File: config.mk
export PLATFORM = ihp-sg13g2
export DESIGN_NAME = piso_encoder
export DESIGN_NICKNAME = d
export VERILOG_FILES = /design/src/rtl/piso_encoder.sv
export SDC_FILE = /design/constraint.sdc
export NUM_CORES = 1
export LEC_CHECK = 0
export BUFFER_PORTS_ARGS = -buffer_cell sg13g2_buf_2
export CAP_MARGIN = 30
export CORE_AREA = 18 18 81 84
export CTS_BUF_LIST = sg13g2_buf_4
export DETAILED_ROUTE_END_ITERATION = 8
export DIE_AREA = 0 0 99 102
export PLACE_DENSITY = 0.76
export SLEW_MARGIN = 10
export SYNTH_ARGS = -nofsm -noshare
export SYNTH_HDL_FRONTEND = slang
export SYNTH_SLANG_ARGS = --single-unit
File: constraint.sdc
create_clock -name clock -period 1.5 [get_ports clock]
set_input_delay 0.075 -clock clock [delete_from_list [all_inputs] [get_ports clock]]
set_output_delay 0.075 -clock clock [all_outputs]
set_load 0.01 [all_outputs]
File: src/rtl/piso_encoder.sv
// ============================================================================
// piso_encoder : byte-to-serial encoder, LSB first, one-entry holding register
// Optional even-parity trailer bit enabled by defining EMDS_PARITY_EN.
// Revision: 1.0
// ============================================================================
`default_nettype none

module piso_encoder #(
  parameter int DATA_WIDTH = 8,
  parameter bit IDLE_LEVEL = 1'b0
) (
  input  logic                  clock,
  input  logic                  resetN,
  input  logic [DATA_WIDTH-1:0] dataIn,
  input  logic                  dataValid,
  output logic                  dataReady,
  output logic                  serialOut,
  output logic                  frameStart,
  output logic                  busy
);

`ifdef EMDS_PARITY_EN
  localparam int FRAME_LEN = DATA_WIDTH + 1;
`else
  localparam int FRAME_LEN = DATA_WIDTH;
`endif
  localparam int CNT_W = (FRAME_LEN > 1) ? $clog2(FRAME_LEN) : 1;
  localparam logic [CNT_W-1:0] LAST_CNT = CNT_W'(FRAME_LEN - 1);

  typedef enum logic [0:0] {
    IDLE  = 1'b0,
    SHIFT = 1'b1
  } state_t;

  state_t                state_q, state_d;
  logic [CNT_W-1:0]      bitCnt_q, bitCnt_d;
  logic [FRAME_LEN-1:0]  shift_q, shift_d;
  logic [DATA_WIDTH-1:0] hold_q, hold_d;
  logic                  holdFull_q, holdFull_d;
  logic                  serial_q, serial_d;
  logic                  frameStart_q, frameStart_d;
  logic                  busy_q, busy_d;
  logic                  readyEn_q;

  logic [FRAME_LEN-1:0]  frame;
  logic                  accept;

`ifdef EMDS_PARITY_EN
  assign frame = {^hold_q, hold_q};
`else
  assign frame = hold_q;
`endif

  // readyEn_q keeps dataReady low throughout reset and until the first edge after it
  assign dataReady  = readyEn_q & ~holdFull_q;
  assign accept     = dataValid & dataReady;
  assign serialOut  = serial_q;
  assign frameStart = frameStart_q;
  assign busy       = busy_q;

  always_ff @(posedge clock or negedge resetN) begin
    if (!resetN) begin
      state_q      <= IDLE;
      bitCnt_q     <= '0;
      shift_q      <= '0;
      hold_q       <= '0;
      holdFull_q   <= 1'b0;
      serial_q     <= IDLE_LEVEL;
      frameStart_q <= 1'b0;
      busy_q       <= 1'b0;
      readyEn_q    <= 1'b0;
    end else begin
      state_q      <= state_d;
      bitCnt_q     <= bitCnt_d;
      shift_q      <= shift_d;
      hold_q       <= hold_d;
      holdFull_q   <= holdFull_d;
      serial_q     <= serial_d;
      frameStart_q <= frameStart_d;
      busy_q       <= busy_d;
      readyEn_q    <= 1'b1;
    end
  end

  always_comb begin
    state_d      = state_q;
    bitCnt_d     = bitCnt_q;
    shift_d      = shift_q;
    hold_d       = hold_q;
    holdFull_d   = holdFull_q;
    serial_d     = serial_q;
    frameStart_d = 1'b0;
    busy_d       = busy_q;

    // A frame loads when idle, or on the last-bit edge so frames abut with no gap
    if ((state_q == IDLE || bitCnt_q == LAST_CNT) && holdFull_q) begin
      state_d      = SHIFT;
      shift_d      = frame >> 1;
      serial_d     = frame[0];
      frameStart_d = 1'b1;
      busy_d       = 1'b1;
      bitCnt_d     = '0;
      holdFull_d   = 1'b0;
    end else if (state_q == SHIFT && bitCnt_q != LAST_CNT) begin
      serial_d = shift_q[0];
      shift_d  = shift_q >> 1;
      bitCnt_d = bitCnt_q + 1'b1;
    end else if (state_q == SHIFT) begin
      state_d  = IDLE;
      serial_d = IDLE_LEVEL;
      busy_d   = 1'b0;
      bitCnt_d = '0;
    end

    if (accept) begin
      hold_d     = dataIn;
      holdFull_d = 1'b1;
    end
  end

endmodule

`default_nettype wire

==> results of run 1 <==
## stage by stage
stage | setup slack, ps | hold WS, ps | power [uW] | util (%)
finish | 453 | 73.0 | 2110 | 51.9
global placement | 524 | 263 | 1830 | 50.1
CTS | 457 | 66.9 | 2120 | 51.9
detailed placement | 461 | 266 | 1870 | 50.1
floorplan | 739 | 172 | 1740 | -
global route | 362 | 61.6 | 2210 | 51.9
## flip-flops by register name, indices dropped and copies added, names as in the netlist
register	count
busy	1
bitCnt_q	3
shift_q	7
holdFull_q	1
frameStart	1
state_q	1
readyEn_q	1
frame	8
serialOut	1
## power groups by stage
| stage | sequential (uW) | clock, uW | combinational [uW] |
|---|---|---|---|
| CTS | 1340 | 258 | 517 |
| detailed placement | 1350 | 0 | 516 |
| floorplan | 1310 | 0 | 424 |
| global placement | 1340 | 0 | 491 |
| finish | 1340 | 252 | 512 |
| global route | 1360 | 281 | 570 |
## worst max-delay path, cell delays in order (launching register included)
cell and delay (ps):
dfrbpq_1 240, nand3_1 280, nand2_2 210, mux2_1 200
## synth_stat cells, drive strengths merged
cell type,n,area (um^2)
inv,3,16.3
nand2b,1,9.07
nand4,1,10.9
nor2,1,7.26
o21ai,4,36.3
a21oi,2,18.1
nand2,8,61.7
or2,1,10.9
a22oi,2,21.7
a21o,2,25.4
dfrbpq,24,1180
buf,4,47.2
nor2b,2,21.8
tiehi,1,7.26
mux2,21,383
nand3,3,27.2
## metal layers
layer	track usage, %	share of wire (%)	up-vias
Metal1	-	-	341
Metal2	10.6	53	299
Metal3	7.17	45	10
Metal4	0	2.5	0
Metal5	0	0	-
## layout make-up
cell class / count / area (um^2) / share of cell area (%)
Timing Repair Buffer: 21 / 178 / 8.54
Sequential cell: 24 / 1180 / 56.4
Multi-Input combinational cell: 48 / 633 / 30.4
Inverter: 3 / 16.3 / 0.784
Tie cell: 1 / 7.26 / 0.348
Clock buffer: 5 / 72.6 / 3.48
## path summary, 6_finish.rpt
check / start / to / slack, ps
setup / recovery: bitCnt_q[0]$_DFFE_PN0P_ / shift_q[1]$_DFFE_PN0P_ / 450
setup reg to reg: bitCnt_q[0]$_DFFE_PN0P_ / shift_q[1]$_DFFE_PN0P_ / 450
max in group asynchronous: resetN / busy$_DFFE_PN0P_ / 1020
min in group clock: dataIn[5] / frame[5]$_DFFE_PN0P_ / 80
hold reg to reg: frame[7]$_DFFE_PN0P_ / shift_q[6]$_DFFE_PN0P_ / 320
hold / removal: resetN / frame[3]$_DFFE_PN0P_ / 70
## cell families after synthesis
group | Yosys count | share of synthesized area [%]
AO/OA/AOI/OAI | 10 | 5.40
AND/OR/NAND/NOR | 17 | 7.92
flip-flops | 24 | 62.6
other | 1 | 0.386
buffers and inverters | 7 | 3.38
multiplexers | 21 | 20.4
==> metrics.md, run 1 <==
| Metric | Value |
|---|---|
| Run status | `finished clean` |
| Vias | `650` |
| Vias in the first global route | `between 700 and 800` |
| Seq/Total Area, Yosys | `between 60% and 70%` |
| Netlist Area Pre-Place | `around 0.0019 mm^2` |
| Via-per-instance ratio | `around 6.4` |
| Count of cell types in the netlist | `20` |
| PortBufs | `14` |
| Final worst-path cycle share | `~70%` |
| RSZ-0062 raised after global routing | `false` |
| #FFs+latches synth | `24` |
| Antenna Cells | `0` |
| Total gr overflow | `0` |
| DR WL Metal4 | `68 um` |
| Clk buf depth | `2` |
| Total iterations of the first detailed-routing run | `4` |
| Die area | `0.0101 mm^2` |
| Largest net degree at the start of global routing | `9` |
| DP HPWL | `roughly 2.1 mm` |
| Endpoints failing hold | `0` |
| DRT Metal2 WL | `~1.4 mm` |
| Switch Pwr | `around 450 uW` |
| Max_slew headroom | `around nine tenths` |
| Most common cell after layout, fill and taps aside | `dfrbpq_1` |
| DR iter-0 viols | `between 40 and 50` |
| Worst path required time | `about 1600 ps` |
| Clk Latency, worst-skew pair | `approximately 190 ps` |
| Initial antenna violation count | `0` |
| Worst EP arrival | `1120 ps` |
| Worst-Margin Slew | `about 290 ps` |
| Clock Skews | `1.12 ps` |
| Worst Reg-to-Reg Cells | `3` |
| Switching part of the total power | `a little over a fifth` |
| Clock power share | `between 10% and 20%` |
| Layout Nets | `roughly 120` |
| Fin crit period | `between 1000 and 1500 ps` |
| Min-delay worst type | `primary input to async pin` |
| Final slew viol count | `0` |
| Mean Syn Cell Area | `around 23 um^2` |
| Max_cap viols | `0` |
| ANT nets after route | `0` |
| Peak VDD IR | `4.25 mV` |
| Gr usage total | `between 4 and 5%` |
| Critical Path Sink Type | `register` |
| Power Dens Cells | `slightly above 1000 mW/mm^2` |
| Tapcells | `0` |
| Post CTS Setup Buffer Count | `0` |
| Detailed Route WL | `between 2 and 3 mm` |
| Row cnt | `17` |
| IO Pins | `15` |
| Die X | `between 90 and 100 um` |
| Part of the power in registers | `between 60% and 70%` |
| DRC Markers | `0` |
| CP Launch Type | `register` |
| Routed wire per std cell | `26.4 um` |
| CP Class | `register to register` |
| H-tree Lvls | `2` |
| Ys Warns | `1` |
| Setup violators final | `0` |
| RD Place Congestion | `roughly 0.47` |
| Cells after DPL | `between 90 and 100` |
| Pins over their fanout limit | `0` |
| Crit Path Max Fanout | `8` |
| TritonCTS clock tree | `done` |
| Synth Instances | `80` |
| Fill cells | `between 200 and 250` |
| Core ar. | `about 0.0040 mm^2` |
| Metal3 Routed Length | `1.21 mm` |
| Most frequent cells in the layout | `dfrbpq_1 (24), mux2_1 (20), buf_2 (14)` |
| CTS hold repair buffers | `0` |
| Comb power frac | `between 20% and 30%` |
| Area growth from synthesis to layout | `10.8%` |
| Fmax | `955 MHz` |
| Starting Density | `between 40 and 50%` |
| First-pass GRT wire length | `4.55 mm` |
| Area after DPL | `approximately 0.0020 mm^2` |
| Layout cell share with drive strength beyond 1 | `around 23%` |
| # resized after CTS | `0` |
| Static leakage | `approximately 0.13 uW` |
| CTS Buf Count | `5` |
| Int Pwr | `1660 uW` |
| Clk root buf | `buf_4` |
| Finished Layout Cells | `~100` |
| Synthesized Nets | `91` |
| Fin area | `between 0.002 and 0.0025 mm^2` |
| Clock-pin slew on the worst setup and hold paths | `40 ps` |
| TritonCTS sink count | `24` |
| Fin Setup TNS | `0 ps` |
| DIE HEIGHT | `approximately 100 um` |
Note: power is estimated with default switching activity, not from simulation.
==> run 2, diff against run 1 <==
- ABC_AREA: not set -> 1
- PLACE_DENSITY: 0.76 -> 0.78
- clock period: 1.5 -> 0.9 ns (I/O delays scaled with it)
==> metrics.md, run 2 <==
| Metric | Value |
|---|---|
| Run status | `finished clean` |
| Layout Nets | `130 (+13%)` |
| GR Layer Usage Metal4 | `0% (unchanged)` |
| CTS hold repair buffers | `0 (unchanged)` |
| Critical Path Sink Type | `register` |
| CP Class | `register to register` |
| ANT nets after route | `0 (unchanged)` |
| Part of the power in registers | `65.2% (+1.5 points)` |
| Peak VDD IR | `8.85 mV (+110%)` |
| TritonCTS clock tree | `done` |
| Switching part of the total power | `24.1% (+2.7 points)` |
| Synthesized Nets | `100 (+9.9%)` |
| Setup violators final | `0 (unchanged)` |
| Predominant post-synthesis flop cell | `dfrbpq_1` |
| Initial antenna violation count | `0 (unchanged)` |
| Area growth from synthesis to layout | `13.0%` |
| Switch Pwr | `820 uW (+82%)` |
| Largest net degree at the start of global routing | `9 (unchanged)` |
| Power, Total | `3400 uW (+61%)` |
| Top-count cell post-synth | `dfrbpq_1` |
| Vias in the first global route | `758 (+4.6%)` |
| Ys Warns | `1 (unchanged)` |
| Vias | `736 (+13%)` |
| Grt Metal3 use | `6.76% (-0.41 points)` |
| Tapcells | `0 (unchanged)` |
| First-pass GRT wire length | `4.72 mm (+3.8%)` |
| Routed wire per std cell | `24.6 um (-6.7%)` |
| CP Launch Type | `register` |
| Most frequent cells in the layout | `dfrbpq_1 (23), nand3_1 (16), buf_2 (15)` |
| Clock-pin slew on the worst setup and hold paths | `40 ps (about the same)` |
| Min-delay worst type | `primary input to register` |
| Crit path from | `bitCnt_q[1]$_DFFE_PN0P_` |
| Fin util | `52.3% (+0.32 points)` |
| Power Dens Cells | `1620 mW/mm^2 (+60%)` |
| Total iterations of the first detailed-routing run | `4 (unchanged)` |
| Fin crit period | `822 ps (-225 ps)` |
| Area contributors post-synth | `dfrbpq_1 (63%), mux2_1 (7.8%), nand3_1 (7.8%)` |
| Antenna Cells | `0 (unchanged)` |
| H-tree Lvls | `2 (unchanged)` |
| Clk buf depth | `2 (unchanged)` |
| Static leakage | `0.131 uW (-1.0%)` |
| Netlist Area Pre-Place | `0.00185 mm^2 (-1.4%)` |
| Largest register FFs | `8 (unchanged)` |
| Die area | `0.0101 mm^2 (unchanged)` |
| Hold Startpoint | `dataIn[4]` |
| DR iter-0 viols | `73 (+59%)` |
| Synth top area share | `63.4% (+0.86 points)` |
| Int Pwr | `2580 uW (+56%)` |
| Synth top cells by count | `dfrbpq_1 (24), nand3_1 (16), nand2_1 (13)` |
| Detailed Route WL | `2.88 mm (+7.0%)` |
| PortBufs | `14 (unchanged)` |
| DIE HEIGHT | `102 um (unchanged)` |
| TritonCTS sink count | `24 (unchanged)` |
| Layout cell share with drive strength beyond 1 | `24.8% (+2.2 points)` |
| Clock Skews | `2.98 ps (+1.87 ps)` |
| DRC Markers | `0 (unchanged)` |
| #FFs+latches synth | `24 (unchanged)` |
| Reg2reg setup slack | `80 ps (-370 ps)` |
| Final hold slack | `44.8 ps (-28.2 ps)` |
| Seq/Total Area, Yosys | `63.4% (+0.86 points)` |
| Fin area | `0.00210 mm^2 (+0.61%)` |
| Clk Latency, worst-skew pair | `190 ps (about the same)` |
| IO Pins | `15 (unchanged)` |
| Gr usage total | `4.43% (+0.073 points)` |
| Fmax | `1220 MHz (+27%)` |
| Fin Setup TNS | `0 ps (unchanged)` |
| Final worst-path cycle share | `91.3% (+22 points)` |
| Clock power share | `12.3% (+0.3 points)` |
| Worst path required time | `960 ps (-620 ps)` |
| Row cnt | `17 (unchanged)` |
| Worst EP arrival | `880 ps (-240 ps)` |
| Core ar. | `0.00401 mm^2 (unchanged)` |
| Crit Path Max Fanout | `5 (-3)` |
| Pins over their fanout limit | `0 (unchanged)` |
| Metal2 usage | `11.4% (+0.85 points)` |
| Max_slew headroom | `90.4% (+1.9 points)` |
| Total gr overflow | `0 (unchanged)` |
| Reg2Reg Capture Point | `shift_q[4]$_DFFE_PN0P_` |
| Starting Density | `46.2% (-0.63 points)` |
| Hold EP | `frame[4]$_DFFE_PN0P_` |
| Via-per-instance ratio | `6.29 (-1.3%)` |
| Clk root buf | `buf_4` |
| Hold depth | `2` |
| Worst Reg-to-Reg Cells | `6 (+3)` |
| Yosys top cell by area | `dfrbpq_1` |
| Comb power frac | `22.6% (-1.7 points)` |
| Endpoints failing hold | `0 (unchanged)` |
| Area after DPL | `0.00202 mm^2 (+0.27%)` |
| RR Startpoint | `bitCnt_q[1]$_DFFE_PN0P_` |
| Busiest metal layer after global routing | `Metal2` |
| Count of cell types in the netlist | `16 (-20%)` |
| RD Place Congestion | `0.503 (+6.6%)` |
| DP HPWL | `2.27 mm (+10%)` |
| Mean Syn Cell Area | `20.8 um^2 (-11%)` |
| Most common cell after layout, fill and taps aside | `dfrbpq_1` |
| Worst-Margin Slew | `241 ps (-46.7 ps)` |
| Synth Instances | `89 (+11%)` |
| Final slew viol count | `0 (unchanged)` |
| CTS Buf Count | `5 (unchanged)` |
| Die X | `99 um (unchanged)` |
| Max_cap viols | `0 (unchanged)` |
## run 2: changes by cell type after synthesis, sizes merged, moves of 2 or more
| cell | delta |
|---|---|
| nand3 | +13 |
| mux2 | -13 |
| nand2 | +9 |
| buf | -3 |
| nor2 | +3 |
| nand4 | +5 |
| a21o | -2 |
## run 2: cells by family after synthesis
family          after synthesis  share of synthesized area (%)
buf+inv                       5                           3.62
other cells                   1                          0.391
simple gates                 45                           21.7
compound gates                6                           3.03
flops                        24                           63.4
mux                           8                           7.83
## run 2: timing repair
item                                    CTS  global route
endpoints found under the setup margin    0             6
resized for setup                         0             3
setup buffers                             0             0
## run 2: final cells by class
cell class              count  area [um^2]
fillers                   220         1910
clock buffers               5         72.6
repair buffers             24          209
flip-flops and latches     24         1180
tie cells                   1         7.26
multi-input cells          59          608
inverters                   4         21.8
## run 2: metal layers
layer | routed length (um) | vias to the layer above
Metal2 | 1610 | 322
Metal4 | 95 | 0
Metal1 | - | 388
Metal3 | 1180 | 26
Metal5 | 0 | -
## run 2: worst max-delay path: stages (launching register included)
cell and delay, ps:
dfrbpq_1 220, nand2_1 80, nand2_2 50, nand2_2 80, buf_1 120, nand2_1 50, nand3_1 90
## run 2: how the worst max path moves through the flow
stage                              to  slack (ps)  depth (start not counted)
2_1_floorplan    frame[1]$_DFFE_PN0P_         120                          4
3_3_place_gp   shift_q[0]$_DFFE_PN0P_          50                          4
3_5_place_dp   shift_q[0]$_DFFE_PN0P_          30                          5
4_1_cts        shift_q[0]$_DFFE_PN0P_          20                          5
5_1_grt        shift_q[4]$_DFFE_PN0P_          -2                          6
6_report       shift_q[4]$_DFFE_PN0P_          80                          6
## run 2: per-stage QoR
| step | instances | setup slack (ps) |
|---|---|---|
| 2_1_floorplan | 89 | 119 |
| 3_3_place_gp | 112 | 47.2 |
| 3_5_place_dp | 112 | 27.7 |
| 4_1_cts | 117 | 16.8 |
| 5_1_grt | 117 | -1.65 |
| 6_report | 117 | 77.9 |
## run 2: power by group through the flow
stage	Clock [uW]	Combinational [uW]	Sequential, uW
finish	417	768	2220
floorplan	0	571	2180
global route	462	861	2250
global placement	0	721	2220
CTS	424	760	2220
detailed placement	0	756	2240
==> run 3, diff against run 2 <==
- ABC_AREA: 1 -> not set
- PLACE_DENSITY: 0.78 -> 0.79
- TNS_END_PERCENT: not set -> 10
==> metrics.md, run 3 (synthesized netlist as in run 1, its figures left out) <==
| Metric | Value |
|---|---|
| Switch Pwr | `764 uW (-6.8%)` |
| Comb power frac | `26.1% (+3.5 points)` |
| Setup WS pre-CTS | `83.7 ps (+56.0 ps)` |
| CTS hold repair buffers | `0 (unchanged)` |
| Final worst-path cycle share | `92.0% (+0.63 points)` |
| Largest net degree at the start of global routing | `9 (unchanged)` |
| Min-delay worst type | `primary input to register` |
| DIE HEIGHT | `102 um (unchanged)` |
| CP Launch Type | `register` |
| DRC Markers | `0 (unchanged)` |
| Worst path required time | `960 ps (about the same)` |
| Vias in the first global route | `733 (-3.3%)` |
| Busiest metal layer after global routing | `Metal2` |
| Worst-Margin Slew | `192 ps (-48.8 ps)` |
| Metal2 usage | `12.1% (+0.71 points)` |
| Clock Skews | `3.69 ps (+0.709 ps)` |
| DP HPWL | `2.11 mm (-7.2%)` |
| Power Dens Cells | `1680 mW/mm^2 (+3.6%)` |
| H-tree Lvls | `2 (unchanged)` |
| CTS Buf Count | `5 (unchanged)` |
| Switching part of the total power | `21.5% (-2.6 points)` |
| Layout Nets | `117 (-10%)` |
| Final worst setup slack | `72.3 ps (-5.68 ps)` |
| Die area | `0.0101 mm^2 (unchanged)` |
| Pins over their fanout limit | `0 (unchanged)` |
| GR Layer Usage Metal4 | `0% (unchanged)` |
| RSZ-0062 raised after global routing | `false` |
| Routed wire per std cell | `26.8 um (+8.6%)` |
| First-pass GRT wire length | `4.80 mm (+1.7%)` |
| Static leakage | `0.132 uW (+1.2%)` |
| Clk root buf | `buf_4` |
| Clock-pin slew on the worst setup and hold paths | `50 ps (about the same)` |
| Finished Layout Cells | `104 (-11%)` |
| Clk Latency, worst-skew pair | `190 ps (about the same)` |
| Layout cell share with drive strength beyond 1 | `26.9% (+2.1 points)` |
| TritonCTS clock tree | `done` |
| Critical Path Sink Type | `register` |
| Most common cell after layout, fill and taps aside | `dfrbpq_1` |
| Fmax | `1210 MHz (-0.69%)` |
| Setup violators final | `0 (unchanged)` |
| Total iterations of the first detailed-routing run | `4 (unchanged)` |
| CP Class | `register to register` |
| Endpoints failing hold | `0 (unchanged)` |
| Final hold slack | `41.2 ps (-3.56 ps)` |
| IO Pins | `15 (unchanged)` |
| Tapcells | `0 (unchanged)` |
| Die X | `99 um (unchanged)` |
| Peak VDD IR | `10.0 mV (+13%)` |
| Fin crit period | `828 ps (+5.68 ps)` |
| Area growth from synthesis to layout | `12.5%` |
| Clk buf depth | `2 (unchanged)` |
| Fin Setup TNS | `0 ps (unchanged)` |
| Int Pwr | `2790 uW (+8.0%)` |
| DR iter-0 viols | `54 (-26%)` |
| Core ar. | `0.00401 mm^2 (unchanged)` |
| Reg2reg setup slack | `70 ps (about the same)` |
| Final slew viol count | `0 (unchanged)` |
| Starting Density | `46.9% (+0.63 points)` |
| Worst EP arrival | `890 ps (about the same)` |
| Part of the power in registers | `62.1% (-3.1 points)` |
| RD Place Congestion | `0.480 (-4.6%)` |
| Cells after DPL | `99 (-12%)` |
| Antenna Cells | `0 (unchanged)` |
| TritonCTS sink count | `24 (unchanged)` |
| Largest register FFs | `8 (unchanged)` |
| PortBufs | `14 (unchanged)` |
| Crit Path Max Fanout | `5 (unchanged)` |
| Max_cap viols | `0 (unchanged)` |
| Initial antenna violation count | `0 (unchanged)` |
| Gr usage total | `4.45% (+0.021 points)` |
| Row cnt | `17 (unchanged)` |
| Most frequent cells in the layout | `dfrbpq_1 (24), mux2_1 (20), buf_2 (17)` |
| Max_slew headroom | `92.3% (+1.9 points)` |
| Clock power share | `11.7% (-0.6 points)` |
| Vias | `661 (-10%)` |
| Total gr overflow | `0 (unchanged)` |
| Detailed Route WL | `2.78 mm (-3.5%)` |
| Via-per-instance ratio | `6.36 (+1.0%)` |
| Grt Metal3 use | `6.28% (-0.48 points)` |
| ANT nets after route | `0 (unchanged)` |
| Run status | `finished clean` |
run 3: cell count changes in the layout (fill, tap and decap cells not counted), sizes merged, moves of 2 or more:
| cell | delta |
|---|---|
| mux2 | +13 |
| nand3 | -13 |
| nand2 | -9 |
| a21o | +2 |
| nand4 | -5 |
| nor2 | -3 |
run 3: worst paths after layout:
| check | cells after the start | startpoint | end |
|---|---|---|---|
| min in group asynchronous | 1 | resetN | frame[3]$_DFFE_PN0P_ |
| setup reg to reg | 4 | bitCnt_q[2]$_DFFE_PN0P_ | busy$_DFFE_PN0P_ |
| hold / removal | 3 | dataValid | holdFull_q$_DFFE_PN0P_ |
| setup / recovery | 4 | bitCnt_q[2]$_DFFE_PN0P_ | busy$_DFFE_PN0P_ |
| max in group asynchronous | 2 | resetN | frame[4]$_DFFE_PN0P_ |
| hold reg to reg | 2 | shift_q[6]$_DFFE_PN0P_ | shift_q[6]$_DFFE_PN0P_ |
run 3: repair_timing:
action	in CTS	in global routing
resized for setup	0	1
endpoints found under the setup margin	0	1
setup buffers	0	0
run 3: metal layers:
| layer | share of wire, % | wire length [um] |
|---|---|---|
| Metal2 | 57 | 1600 |
| Metal3 | 41 | 1140 |
| Metal4 | 1.8 | 51 |
| Metal5 | 0 | 0 |
run 3: cell type report:
class,count,area [um^2]
multi-input cells,48,637
fillers,214,1900
repair buffers,23,205
inverters,3,16.3
tie cells,1,7.26
flip-flops and latches,24,1180
clock buffers,5,72.6
run 3: power by group through the flow:
| stage | logic [uW] | registers (uW) | clock network (uW) |
|---|---|---|---|
| after global placement | 884 | 2220 | 0 |
| after global routing | 1040 | 2240 | 467 |
| final | 928 | 2210 | 417 |
| after floorplan | 706 | 2190 | 0 |
| after CTS | 936 | 2210 | 432 |
| after detailed placement | 927 | 2230 | 0 |
run 3: critical path, stage by stage (launching register included):
cell      delay (ps)
dfrbpq_1         190
nand3_1          120
buf_1            150
mux2_2           160
a22oi_1           80
run 3: per-stage QoR:
stage / utilization, % / instance area [um^2] / power, uW
finish: 52.7 / 2110 / 3550
global route: 52.7 / 2110 / 3750
CTS: 52.6 / 2110 / 3580
detailed placement: 50.8 / 2040 / 3160
global placement: 50.8 / 2040 / 3100
floorplan: - / 1880 / 2900
